$ cat src/rtl/multi_pad_reader.sv
// -----------------------------------------------------------------------------
// multi_pad_reader
//
// Polls NUM_PADS shift-register game pads in parallel. All pads share one latch
// line and one shift-pulse line; each pad returns its bits on its own serial
// data input. Once every POLL_PERIOD clocks a frame is run:
//   LATCH : latch held high for LATCH_CYCLES
//   SHIFT : NUM_BUTTONS bit slots of BIT_CYCLES each. The pulse is high for the
//           last PULSE_HIGH cycles of every slot. Data is sampled on the last
//           low cycle before the pulse rises.
//   DONE  : one cycle in which the captured words are published.
// The published words are active-high (pressed = 1) and change only when the
// buttons_valid strobe fires, so downstream logic sees one stable snapshot per
// frame.
//
// Ports
//   clk           system clock (only clock used)
//   n_rst         asynchronous active-low reset
//   enable        allows new frames to start; a running frame always completes
//   data          per-pad serial input, active-low, data[p] belongs to pad p
//   latch         shared pad latch (registered)
//   pulse         shared pad shift clock (registered)
//   buttons       pressed flags, pad p at [p*NUM_BUTTONS +: NUM_BUTTONS]
//   buttons_valid one-cycle strobe when buttons is updated
//   changed       per-pad "word differs from the previous one", only with strobe
//   busy          high while in LATCH or SHIFT
//   present       (only with PAD_PRESENT_EN) per-pad presence flag
//
// Optional build macro
//   PAD_PRESENT_EN : adds the present output. A pad whose line reads "pressed"
//                    for every bit is treated as absent (data stuck low); its
//                    word is published as all zeros.
// -----------------------------------------------------------------------------
module multi_pad_reader #(
  parameter int NUM_PADS     = 2,
  parameter int NUM_BUTTONS  = 8,
  parameter int POLL_PERIOD  = 833333,
  parameter int LATCH_CYCLES = 600,
  parameter int BIT_CYCLES   = 600,
  parameter int PULSE_HIGH   = 300
) (
  input  logic                            clk,
  input  logic                            n_rst,
  input  logic                            enable,
  input  logic [NUM_PADS-1:0]             data,
  output logic                            latch,
  output logic                            pulse,
  output logic [NUM_PADS*NUM_BUTTONS-1:0] buttons,
  output logic                            buttons_valid,
  output logic [NUM_PADS-1:0]             changed,
  output logic                            busy
`ifdef PAD_PRESENT_EN
  ,
  output logic [NUM_PADS-1:0]             present
`endif
);

  // ---------------------------------------------------------------------------
  // Derived sizes and typed constants
  // ---------------------------------------------------------------------------
  localparam int WORDS_W = NUM_PADS * NUM_BUTTONS;
  localparam int PW      = (POLL_PERIOD > 1) ? $clog2(POLL_PERIOD) : 1;
  localparam int CNT_MAX = (LATCH_CYCLES > BIT_CYCLES) ? LATCH_CYCLES : BIT_CYCLES;
  localparam int CW      = (CNT_MAX > 1) ? $clog2(CNT_MAX) : 1;
  localparam int SW      = (NUM_BUTTONS > 1) ? $clog2(NUM_BUTTONS) : 1;

  localparam logic [PW-1:0] PERIOD_LAST = PW'(POLL_PERIOD - 1);
  localparam logic [CW-1:0] LATCH_LAST  = CW'(LATCH_CYCLES - 1);
  localparam logic [CW-1:0] BIT_LAST    = CW'(BIT_CYCLES - 1);
  localparam logic [CW-1:0] PULSE_START = CW'(BIT_CYCLES - PULSE_HIGH);
  localparam logic [CW-1:0] SAMPLE_PT   = CW'(BIT_CYCLES - PULSE_HIGH - 1);
  localparam logic [SW-1:0] SLOT_LAST   = SW'(NUM_BUTTONS - 1);

  typedef enum logic [1:0] {
    ST_IDLE  = 2'd0,
    ST_LATCH = 2'd1,
    ST_SHIFT = 2'd2,
    ST_DONE  = 2'd3
  } state_t;

  // ---------------------------------------------------------------------------
  // State
  // ---------------------------------------------------------------------------
  state_t               state_q, state_d;
  logic [PW-1:0]        period_q, period_d;
  logic [CW-1:0]        cnt_q, cnt_d;       // latch width counter / slot counter
  logic [SW-1:0]        slot_q, slot_d;     // bit slot index within SHIFT
  logic                 latch_q, latch_d;
  logic                 pulse_q, pulse_d;
  logic [WORDS_W-1:0]   shadow_q, shadow_d; // capture area filled during SHIFT
  logic [WORDS_W-1:0]   buttons_q, buttons_d;
  logic                 valid_q;
  logic [NUM_PADS-1:0]  changed_q, changed_d;

  logic                 period_last;
  logic                 sample_en;
  logic                 done_en;
  logic [NUM_BUTTONS-1:0] slot_onehot;

  // ---------------------------------------------------------------------------
  // Free-running frame timer; independent of enable and of the FSM so the
  // frame rate stays fixed whether or not frames are actually being run.
  // ---------------------------------------------------------------------------
  assign period_last = (period_q == PERIOD_LAST);
  assign period_d    = period_last ? '0 : period_q + 1'b1;

  // ---------------------------------------------------------------------------
  // FSM next-state logic
  // ---------------------------------------------------------------------------
  always_comb begin
    state_d = state_q;
    cnt_d   = cnt_q;
    slot_d  = slot_q;

    unique case (state_q)
      ST_IDLE: begin
        cnt_d  = '0;
        slot_d = '0;
        if (period_last && enable) begin
          state_d = ST_LATCH;
        end
      end

      ST_LATCH: begin
        if (cnt_q == LATCH_LAST) begin
          state_d = ST_SHIFT;
          cnt_d   = '0;
          slot_d  = '0;
        end else begin
          cnt_d = cnt_q + 1'b1;
        end
      end

      ST_SHIFT: begin
        if (cnt_q == BIT_LAST) begin
          cnt_d = '0;
          if (slot_q == SLOT_LAST) begin
            state_d = ST_DONE;
          end else begin
            slot_d = slot_q + 1'b1;
          end
        end else begin
          cnt_d = cnt_q + 1'b1;
        end
      end

      ST_DONE: begin
        state_d = ST_IDLE;
        cnt_d   = '0;
        slot_d  = '0;
      end

      default: begin
        state_d = ST_IDLE;
        cnt_d   = '0;
        slot_d  = '0;
      end
    endcase
  end

  // Bus outputs are registered from the next state so they are glitch-free and
  // line up exactly with the state/counter values of the cycle they appear in.
  always_comb begin
    latch_d = (state_d == ST_LATCH);
    pulse_d = (state_d == ST_SHIFT) && (cnt_d >= PULSE_START);
  end

  // Sample on the last low cycle of the slot: the pad has had the whole low
  // phase to settle after the previous shift.
  assign sample_en   = (state_q == ST_SHIFT) && (cnt_q == SAMPLE_PT);
  assign done_en     = (state_q == ST_DONE);
  assign slot_onehot = {{(NUM_BUTTONS-1){1'b0}}, 1'b1} << slot_q;

  // ---------------------------------------------------------------------------
  // Per-pad capture and publish logic
  // ---------------------------------------------------------------------------
`ifdef PAD_PRESENT_EN
  logic [NUM_PADS-1:0] present_q, present_d;
`endif

  genvar gi;
  generate
    for (gi = 0; gi < NUM_PADS; gi++) begin : g_pad
      logic [NUM_BUTTONS-1:0] cur_word;
      logic [NUM_BUTTONS-1:0] old_word;
      logic [NUM_BUTTONS-1:0] load_word;

      assign cur_word = shadow_q[gi*NUM_BUTTONS +: NUM_BUTTONS];
      assign old_word = buttons_q[gi*NUM_BUTTONS +: NUM_BUTTONS];

      // First slot lands in the LSB; data is inverted to active-high here.
      assign shadow_d[gi*NUM_BUTTONS +: NUM_BUTTONS] =
        sample_en ? ((cur_word & ~slot_onehot) | ({NUM_BUTTONS{~data[gi]}} & slot_onehot))
                  : cur_word;

`ifdef PAD_PRESENT_EN
      // All bits pressed means the line never went high: no pad attached.
      assign present_d[gi] = ~(&cur_word);
      assign load_word     = present_d[gi] ? cur_word : '0;
`else
      assign load_word = cur_word;
`endif

      assign buttons_d[gi*NUM_BUTTONS +: NUM_BUTTONS] = done_en ? load_word : old_word;
      assign changed_d[gi] = done_en && (load_word != old_word);
    end
  endgenerate

  // ---------------------------------------------------------------------------
  // Registers
  // ---------------------------------------------------------------------------
  always_ff @(posedge clk or negedge n_rst) begin
    if (!n_rst) begin
      state_q   <= ST_IDLE;
      period_q  <= '0;
      cnt_q     <= '0;
      slot_q    <= '0;
      latch_q   <= 1'b0;
      pulse_q   <= 1'b0;
      shadow_q  <= '0;
      buttons_q <= '0;
      valid_q   <= 1'b0;
      changed_q <= '0;
    end else begin
      state_q   <= state_d;
      period_q  <= period_d;
      cnt_q     <= cnt_d;
      slot_q    <= slot_d;
      latch_q   <= latch_d;
      pulse_q   <= pulse_d;
      shadow_q  <= shadow_d;
      buttons_q <= buttons_d;
      valid_q   <= done_en;
      changed_q <= changed_d;
    end
  end

`ifdef PAD_PRESENT_EN
  always_ff @(posedge clk or negedge n_rst) begin
    if (!n_rst) begin
      present_q <= '0;
    end else if (done_en) begin
      present_q <= present_d;
    end
  end

  assign present = present_q;
`endif

  // ---------------------------------------------------------------------------
  // Outputs
  // ---------------------------------------------------------------------------
  assign latch         = latch_q;
  assign pulse         = pulse_q;
  assign buttons       = buttons_q;
  assign buttons_valid = valid_q;
  assign changed       = changed_q;
  assign busy          = (state_q == ST_LATCH) || (state_q == ST_SHIFT);

  // A frame is always shorter than the poll period, so the timer must never
  // wrap while a frame is still running.
`ifndef SYNTHESIS
  a_no_wrap_mid_frame : assert property (
    @(posedge clk) disable iff (!n_rst)
    period_last |-> (state_q == ST_IDLE)
  ) else $error("multi_pad_reader: poll period expired while a frame was running");
`endif

endmodule

$ cat config.mk
export PLATFORM = asap7
export DESIGN_NAME = multi_pad_reader
export DESIGN_NICKNAME = d
export VERILOG_FILES = /design/src/rtl/multi_pad_reader.sv
export SDC_FILE = /design/constraint.sdc
export NUM_CORES = 1
export LEC_CHECK = 0
export BUFFER_PORTS_ARGS = -buffer_cell BUFx4_ASAP7_75t_R
export CAP_MARGIN = 20
export CORE_MARGIN = 1.2
export CORE_UTILIZATION = 43
export CORNER = TC
export CTS_CLUSTER_SIZE = 8
export DETAILED_ROUTE_END_ITERATION = 6
export PLACE_DENSITY = 0.72
export SYNTH_ARGS = -nofsm -noshare
export SYNTH_HDL_FRONTEND = slang
export SYNTH_SLANG_ARGS = --single-unit
$ cat constraint.sdc
# times in ps, capacitances in fF
create_clock -name clk -period 735 [get_ports clk]
set_input_delay 36.75 -clock clk [delete_from_list [all_inputs] [get_ports clk]]
set_output_delay 36.75 -clock clk [all_outputs]
set_load 5 [all_outputs]
==> metrics.txt, run 1 <==
slowest stage delay, CP 78 ps; skew final 5.29 ps; FF-to-FF Start period_q[1]; final worst slack 362 ps; DRT Pass-1 Iters 2; Clk Latency, worst-skew pair 64 ps; first-pass GRT wire length 1.43 mm; WL final 848 um; Post-Syn Instances 338; number of global-route vias before repair 3,049; Hold/Removal Path Class primary input to async pin; clock slew at reported path FFs 23 ps; Final Cell Area 62.0 um2; crit-path most repeated cell OR5x1; Leak Pwr 51.6 nW; HPWL after detailed placement 589 um; CP cell instances OR5x1 > OR3x1 > OR4x1 > OR5x1 > XOR2x2 > AND2x4; Critical Path Source Type flip-flop; register area share after synthesis 0.517; Hold Slack 2.66 ps; Final Cycle Share 0.508; fin crit period 373 ps; Fmax 2.68 GHz; initial DRC count 61; Worst R2R Path Depth 6; CP bufs+invs 0; Top delay family on crit path simple AND/OR/NAND/NOR gates; GPL Wtd Cong 0.559; Seq cells post-synth 72; PD cells 2550 nW/um2; Resize count post-CTS 0; I/O Buffers 26; M3 Wirelength 422 um; max_cap viols 0; largest net degree at the start of global routing 73; Die Span Y 13.5 um; Die X 13.5 um; via/cell ratio 6.39; Critical-path top delay cell DFFASRHQNx1; RSZ-0062 raised after global routing no; M4 WL post-DR 50 um; core footprint 119 um2; reg2reg setup slack 362 ps; cts bufs inserted 9; CTS Root Cell BUFx4; actual slew at the worst max-slew pin 185 ps; CTS Buffer Depth 2; Max FO, Critical Path 5; Syn. warnings 1; WS Path Type flip-flop to flip-flop; die area 182 um2; Starting Density 0.443; Worst Path Arrival 419 ps; top routing layer used M5; endpoint class of the critical path flip-flop; area grow syn2layout 17.4%; layout cell share with drive strength beyond 1 0.308; # rows 40; H-tree Lvls 3; status finished clean; Routed Antenna Nets 0; reg2reg end period_q[19]; total number of vias 3,337; GRT Total Usage 0.0599; I/O Pins 27; pre-CTS WS 367 ps; nets 443; routed length on M2 354 um; CTS tree built; clock sink count 72; Setup violations, final 0; CP required 781 ps; # DRC 0; final hold vios 0; number of diodes 0; syn avg cell area 0.156 um2; Final Max Slew Viols 0; Placed Area 60.1 um2; Cell variety after synth 22; total negative slack 0 ps; Mapped Area 52.8 um2; WL/cell 1.62 um; max_slew headroom 0.423; maximum vdd drop 1.36 mV; Overflow after GRT 0
-- power by group --
part / switching [mW] / internal (mW)
Clock: 0.0393 / 0.0380
Combinational: 0.00567 / 0.000666
Sequential: 0 / 0.0744
Total: 0.0450 / 0.113
-- Yosys cell counts --
cell,instances,area (um2)
AO32x1,1,0.117
AND2x4,1,0.146
NAND2x1,32,2.80
AND3x1,18,1.57
OR4x1,11,1.12
BUFx2,11,0.802
OAI21x1,10,1.17
AO21x1,4,0.350
AND2x2,10,0.875
OR5x1,5,0.583
DFFASRHQNx1,72,27.3
INVx1,36,1.57
OR2x2,10,0.875
TIEHIx1,1,0.0437
XNOR2x2,2,0.321
AOI21x1,17,1.98
OR3x1,13,1.14
AND4x1,2,0.204
NOR2x1,13,1.14
OA211x2,2,0.233
XOR2x2,27,4.33
OA21x2,40,4.08
-- routing by layer --
layer,GRT usage,vias to the layer above
M3,0.115,136
M2,0.141,1931
M7,0,-
M6,0,0
M1,-,1246
M5,0.0205,0
M4,0.0184,24
-- final cells by class --
type / count / area (um2)
Fill cell: 608 / 57.0
Sequential cell: 72 / 27.3
Multi-Input combinational cell: 218 / 23.0
Tie cell: 72 / 3.15
Timing Repair Buffer: 29 / 2.89
Tap cell: 80 / 2.33
Inverter: 36 / 1.57
Clock buffer: 13 / 1.52
Clock inverter: 2 / 0.160
-- cell usage in the layout, fill, tap and decap left out --
cell type	instances
INVx3	1
OA21x2	40
AND3x1	18
OR3x1	13
INVx4	1
TIEHIx1	72
AND4x1	2
BUFx8	3
XNOR2x2	2
AOI21x1	17
OR5x1	5
OR2x2	10
AO32x1	1
DFFASRHQNx1	72
BUFx2	3
XOR2x2	27
BUFx3	1
OA211x2	2
BUFx4	35
NAND2x1	32
NOR2x1	13
INVx1	36
OAI21x1	10
OR4x1	11
AND2x4	1
AO21x1	4
AND2x2	10
-- flip-flops by register name, summed over array words and instances, names as in the netlist --
name,cells
period_q,20
buttons,16
shadow_q,16
cnt_q,10
slot_q,3
changed,2
state_q,2
buttons_valid,1
latch,1
pulse,1
-- kinds of logic after synthesis --
kind of cell	after synthesis	synth area share
and+or+nand+nor	115	0.198
other	1	0.000829
xor gates and xnor gates	29	0.0882
buffers and inverters	47	0.0451
DFF	72	0.517
AOI/OAI and AO/OA	74	0.150
-- what timing repair did --
item / CTS / global route
hold buffers: 2 / 0
setup buffers: 0 / 0
endpoints found under the hold margin: 16 / 0
-- per-stage QoR --
step | utilization | std cells | power (mW)
floorplan | - | 409 | 0.0802
global placement | 0.505 | 505 | 0.0830
detailed placement | 0.505 | 505 | 0.0830
CTS | 0.521 | 522 | 0.160
global route | 0.521 | 522 | 0.164
finish | 0.521 | 522 | 0.158
-- worst max path at each step --
stage           startpoint      endpoint  slack (ps)  cells past startpoint
6_report       period_q[1]  period_q[19]         362                      6
5_1_grt        period_q[1]  period_q[19]         356                      6
4_1_cts        period_q[1]  period_q[19]         363                      6
3_5_place_dp   period_q[1]  period_q[19]         367                      6
3_3_place_gp   period_q[1]  period_q[19]         373                      6
2_1_floorplan  period_q[1]  period_q[19]         380                      6
(Power assumes the default switching activity.)
==> run 2: changes to the inputs <==
--- a/config.mk
+++ b/config.mk
@@ -12,7 +12,7 @@
 export CORNER = TC
 export CTS_CLUSTER_SIZE = 8
 export DETAILED_ROUTE_END_ITERATION = 6
-export PLACE_DENSITY = 0.72
+export PLACE_DENSITY = 0.74
 export SYNTH_ARGS = -nofsm -noshare
 export SYNTH_HDL_FRONTEND = slang
 export SYNTH_SLANG_ARGS = --single-unit
==> constraint.sdc (replaced) <==
# times in ps, capacitances in fF
create_clock -name clk -period 310 [get_ports clk]
set_input_delay 15.5 -clock clk [delete_from_list [all_inputs] [get_ports clk]]
set_output_delay 15.5 -clock clk [all_outputs]
set_load 5 [all_outputs]
==> run 2 against run 1 <==
Net effect:
- global-route usage is 0.37 points higher
- the flow now finishes with violations (negative hold slack, negative setup slack)
- clock power is 130% higher
- highest routed layer unchanged
- maximum frequency is 19% higher
- sequential share of layout area is 2.0 points lower
- clock skew is 0.99 ps lower
- sequential cell count stayed put
==> metrics.txt, run 2 (synthesis results as in run 1) <==
number of global-route vias before repair 3,271 (+7.3%); cts bufs inserted 9 (unchanged); max_slew headroom 0.416 (-0.00626); Overflow after GRT 0 (unchanged); PD cells 5680 nW/um2 (+120%); fin util 0.545 (+0.0246); CP required 355 ps (-426 ps); nets 478 (+7.9%); Critical Path Source Type flip-flop; number of diodes 0 (unchanged); HPWL after detailed placement 642 um (+9.1%); initial DRC count 90 (+48%); core footprint 119 um2 (unchanged); I/O Buffers 26 (unchanged); WL/cell 1.60 um (-1.6%); Worst Path Arrival 358 ps (-61 ps); Final Cycle Share 1.01 (+0.501); final hold vios 4 (+4); Hold/Removal Path Class primary input to async pin; max reg flops 20 (unchanged); Routed Antenna Nets 0 (unchanged); layout cell share with drive strength beyond 1 0.356 (+0.0481); largest reg by FF count period_q; clock sink count 72 (unchanged); fin crit period 313 ps (-60.4 ps); Max FO, Critical Path 2 (-3); WS Path Type flip-flop to flip-flop; M4 WL post-DR 54 um (+8.0%); # rows 40 (unchanged); H-tree Lvls 3 (unchanged); failing checks negative hold slack, negative setup slack; final worst slack -2.71 ps (-365 ps); # DRC 0 (unchanged); CTS Root Cell BUFx4; Starting Density 0.443 (unchanged); Hold Slack -3.76 ps (-6.42 ps); Leak Pwr 58.4 nW (+13%); via/cell ratio 6.17 (-3.5%); CTS Buffer Depth 2 (unchanged); die area 182 um2 (unchanged); CTS tree built; I/O Pins 27 (unchanged); WL final 887 um (+4.6%); DRT Pass-1 Iters 4 (+2); GPL Wtd Cong 0.563 (+0.64%); routed length on M2 353 um (-0.28%); Die Span Y 13.5 um (unchanged); Final Max Slew Viols 0 (unchanged); endpoint class of the critical path flip-flop; most frequent cells in the layout DFFASRHQNx1, TIEHIx1, OA21x2; Worst R2R Path Depth 6 (unchanged); Clk Latency, worst-skew pair 62 ps (about the same); actual slew at the worst max-slew pin 187 ps (+2.00 ps); max_cap viols 0 (unchanged); total number of vias 3,423 (+2.6%); Fmax 3.20 GHz (+19%); pre-CTS WS 1.32 ps (-366 ps); clock slew at reported path FFs 21 ps (-2 ps); Die X 13.5 um (unchanged); GRT Total Usage 0.0636 (+0.00369); skew final 4.30 ps (-0.992 ps); M3 Wirelength 455 um (+7.8%); total negative slack -2.71 ps (-2.71 ps); RSZ-0062 raised after global routing yes; largest net degree at the start of global routing 73 (unchanged); area grow syn2layout 23.0%; maximum vdd drop 3.65 mV (+170%); Setup violations, final 1 (+1); first-pass GRT wire length 1.51 mm (+5.2%); status finished with violations
-- run 2: through the flow --
| stage | std cells | area, um2 | total power [mW] |
|---|---|---|---|
| after floorplan | 409 | 55.9 | 0.190 |
| after global placement | 533 | 62.6 | 0.197 |
| after detailed placement | 533 | 62.6 | 0.197 |
| after CTS | 553 | 64.6 | 0.371 |
| after global routing | 555 | 64.9 | 0.382 |
| final | 555 | 64.9 | 0.369 |
-- run 2: power breakdown --
group / leakage [nW] / switching (mW) / internal [mW]
Combinational: 44.7 / 0.0137 / 0.00220
Clock: 1.93 / 0.0858 / 0.0902
Sequential: 11.8 / 0 / 0.177
Total: 58.4 / 0.0996 / 0.269
-- run 2: routing by layer --
| layer | GRT usage | share of wire |
|---|---|---|
| M6 | 0 | 0 |
| M5 | 0.0218 | 0.026 |
| M3 | 0.127 | 0.51 |
| M7 | 0 | 0 |
| M2 | 0.145 | 0.40 |
| M4 | 0.0192 | 0.061 |
-- run 2: path summary, 6_finish.rpt --
kind	startpoint	to	slack [ps]
max in group asynchronous	n_rst	period_q[8]	264
worst max register to register	period_q[0]	period_q[19]	-3
worst min-delay path	n_rst	buttons_valid	-4
min in group clk	enable	latch	12
worst max-delay path	period_q[0]	period_q[19]	-3
worst min register to register	period_q[10]	period_q[10]	72
-- run 2: area by class of cell --
class                      count  area, um2
tie                           72       3.15
tap                           80       2.33
fill                         635       54.1
timing repair buffer          64       5.95
inverter                      36       1.57
sequential                    72       27.3
clock buffer                  13       1.55
multi-input combinational    218       23.0
-- run 2: what timing repair did --
| action | CTS | global route |
|---|---|---|
| setup endpoints to repair | 1 | 1 |
| hold buffers | 6 | 0 |
| pin swaps | 0 | 6 |
| hold endpoints to repair | 89 | 0 |
| setup buffers | 1 | 2 |
| resized for setup | 0 | 1 |
-- run 2: critical path, cell delays in order, from the launching register on --
cell,delay [ps]
DFFASRHQNx1,63
OR5x1,54
OR3x1,34
OR4x1,41
OR5x1,49
XOR2x2,37
AND2x4,18
==> run 3: changes to the inputs <==
--- a/config.mk
+++ b/config.mk
@@ -7,12 +7,14 @@
 export LEC_CHECK = 0
 export BUFFER_PORTS_ARGS = -buffer_cell BUFx4_ASAP7_75t_R
 export CAP_MARGIN = 20
+export CORE_ASPECT_RATIO = 0.9
 export CORE_MARGIN = 1.2
 export CORE_UTILIZATION = 43
 export CORNER = TC
 export CTS_CLUSTER_SIZE = 8
 export DETAILED_ROUTE_END_ITERATION = 6
 export PLACE_DENSITY = 0.74
+export SLEW_MARGIN = 5
 export SYNTH_ARGS = -nofsm -noshare
 export SYNTH_HDL_FRONTEND = slang
 export SYNTH_SLANG_ARGS = --single-unit
==> run 3 against run 2 <==
Net effect:
- the flow now finishes without violations
- sequential cell count unchanged
- non-clock buffer count fell by 2
- combinational power is essentially flat
- critical path depth is the same
- sequential share of layout area up 0.20 points
- first-iteration DRC count decreased by 3.3%
- core utilization down 0.32 points
- clock power about the same
- largest cell class unchanged
- largest power group is now the clock network
==> metrics.txt, run 3 (synthesis results as in run 1) <==
status finished clean; clock slew at reported path FFs 23 ps (+2 ps); layout cell share with drive strength beyond 1 0.356 (unchanged); initial DRC count 87 (-3.3%); Routed Antenna Nets 0 (unchanged); Hold/Removal Path Class primary input to async pin; GRT Total Usage 0.0626 (-0.000957); Max FO, Critical Path 2 (unchanged); Final Max Slew Viols 0 (unchanged); Worst Path Arrival 355 ps (-3 ps); multi-input logic area 23.0 um2 (unchanged); cts bufs inserted 9 (unchanged); via/cell ratio 6.15 (-0.25%); Clk Latency, worst-skew pair 64 ps (about the same); core footprint 119 um2 (+0.12%); final worst slack 2.03 ps (+4.74 ps); Fillers 638 (+0.47%); RSZ-0062 raised after global routing yes; Critical Path Source Type flip-flop; Final Cycle Share 0.993 (-0.0153); HPWL after detailed placement 638 um (-0.61%); most frequent cells in the layout DFFASRHQNx1, TIEHIx1, OA21x2; largest net degree at the start of global routing 73 (unchanged); Placed Area 62.4 um2 (-0.33%); CP required 357 ps (+2 ps); Setup violations, final 0 (-1); GPL Wtd Cong 0.555 (-1.5%); clock sink count 72 (unchanged); Tot Pwr 371 uW (+0.57%); CTS tree built; Starting Density 0.443 (-0.000543); WS Path Type flip-flop to flip-flop; maximum vdd drop 2.05 mV (-44%); Fmax 3.25 GHz (+1.5%); fin util 0.542 (-0.00324); max_slew headroom 0.366 (-0.0499); Leak Pwr 57.7 nW (-1.3%); Die X 14.1 um (+4.5%); Hold Slack 5.60 ps (+9.36 ps); # DRC 0 (unchanged); area grow syn2layout 22.4%; total number of vias 3,390 (-0.96%); Final Cell Area 64.6 um2 (-0.47%); Die Span Y 12.9 um (-4.2%); H-tree Lvls 3 (unchanged); WL/cell 1.61 um (+0.50%); pre-CTS WS 1.09 ps (-0.230 ps); Seq. cell area 27.3 um2 (unchanged); number of diodes 0 (unchanged); fin crit period 308 ps (-4.74 ps); skew final 4.55 ps (+0.253 ps); total negative slack 0 ps (+2.71 ps); non-filler cells, final 551 (-0.72%); nets 476 (-0.42%); largest reg by FF count period_q; max reg flops 20 (unchanged); actual slew at the worst max-slew pin 203 ps (+16.0 ps); number of global-route vias before repair 3,307 (+1.1%); die area 182 um2 (about the same); first-pass GRT wire length 1.49 mm (-1.0%); WL final 885 um (-0.23%); PD cells 5740 nW/um2 (+1.0%); Inst Count DP 528 (-0.94%); final hold vios 0 (-4); CTS Root Cell BUFx4; I/O Buffers 26 (unchanged); # rows 38 (-5.0%); endpoint class of the critical path flip-flop; Overflow after GRT 0 (unchanged); I/O Pins 27 (unchanged); CTS Buffer Depth 2 (unchanged); max_cap viols 0 (unchanged); DRT Pass-1 Iters 4 (unchanged)
run 3: cell types whose count changed in the layout (fill, tap and decap cells not counted), sizes merged:
cell and change:
BUF -2, INV +2
run 3: worst paths after layout:
kind | start | endpoint | slack [ps] | cells past startpoint
worst min-delay path | n_rst | period_q[9] | 6 | 3
min in group clk | enable | latch | 12 | 5
worst min register to register | period_q[10] | period_q[10] | 71 | 2
worst max-delay path | period_q[4] | period_q[19] | 2 | 6
max in group asynchronous | n_rst | period_q[0] | 244 | 3
worst max register to register | period_q[4] | period_q[19] | 2 | 6
run 3: worst max-delay path, cell delays in order (launching register included):
cell and delay [ps]:
DFFASRHQNx1 62, OR5x1 54, OR3x1 33, OR4x1 42, OR5x1 46, XOR2x2 37
AND2x4 18
run 3: per-layer routing:
metal | wire length (um) | part of all wire | track usage | vias up
M5 | 15 | 0.017 | 0.0134 | 0
M7 | 0 | 0 | 0 | -
M4 | 58 | 0.066 | 0.0268 | 17
M6 | 0 | 0 | 0 | 0
M2 | 355 | 0.40 | 0.137 | 1939
M1 | - | - | - | 1312
M3 | 456 | 0.52 | 0.129 | 122
run 3: timing repair:
item | 4_1_cts | 5_1_grt
endpoints found under the setup margin | 1 | 2
pin swaps | 2 | 3
hold buffers | 6 | 1
resized for setup | 0 | 0
hold endpoints to repair | 89 | 1
setup buffers | 1 | 0
run 3: final cells by class:
class / instances / area share
clock inverter: 2 / 0.00248
tap: 76 / 0.0343
timing repair buffer: 62 / 0.0883
sequential: 72 / 0.423
inverter: 36 / 0.0244
multi-input combinational: 218 / 0.357
tie: 72 / 0.0488
clock buffer: 13 / 0.0224
run 3: where the power goes:
group          leakage (nW)  switching (mW)  internal [mW]
combinational          44.0          0.0137        0.00236
sequential             11.8               0          0.177
clock                  1.94          0.0929         0.0853
total                  57.7           0.107          0.264
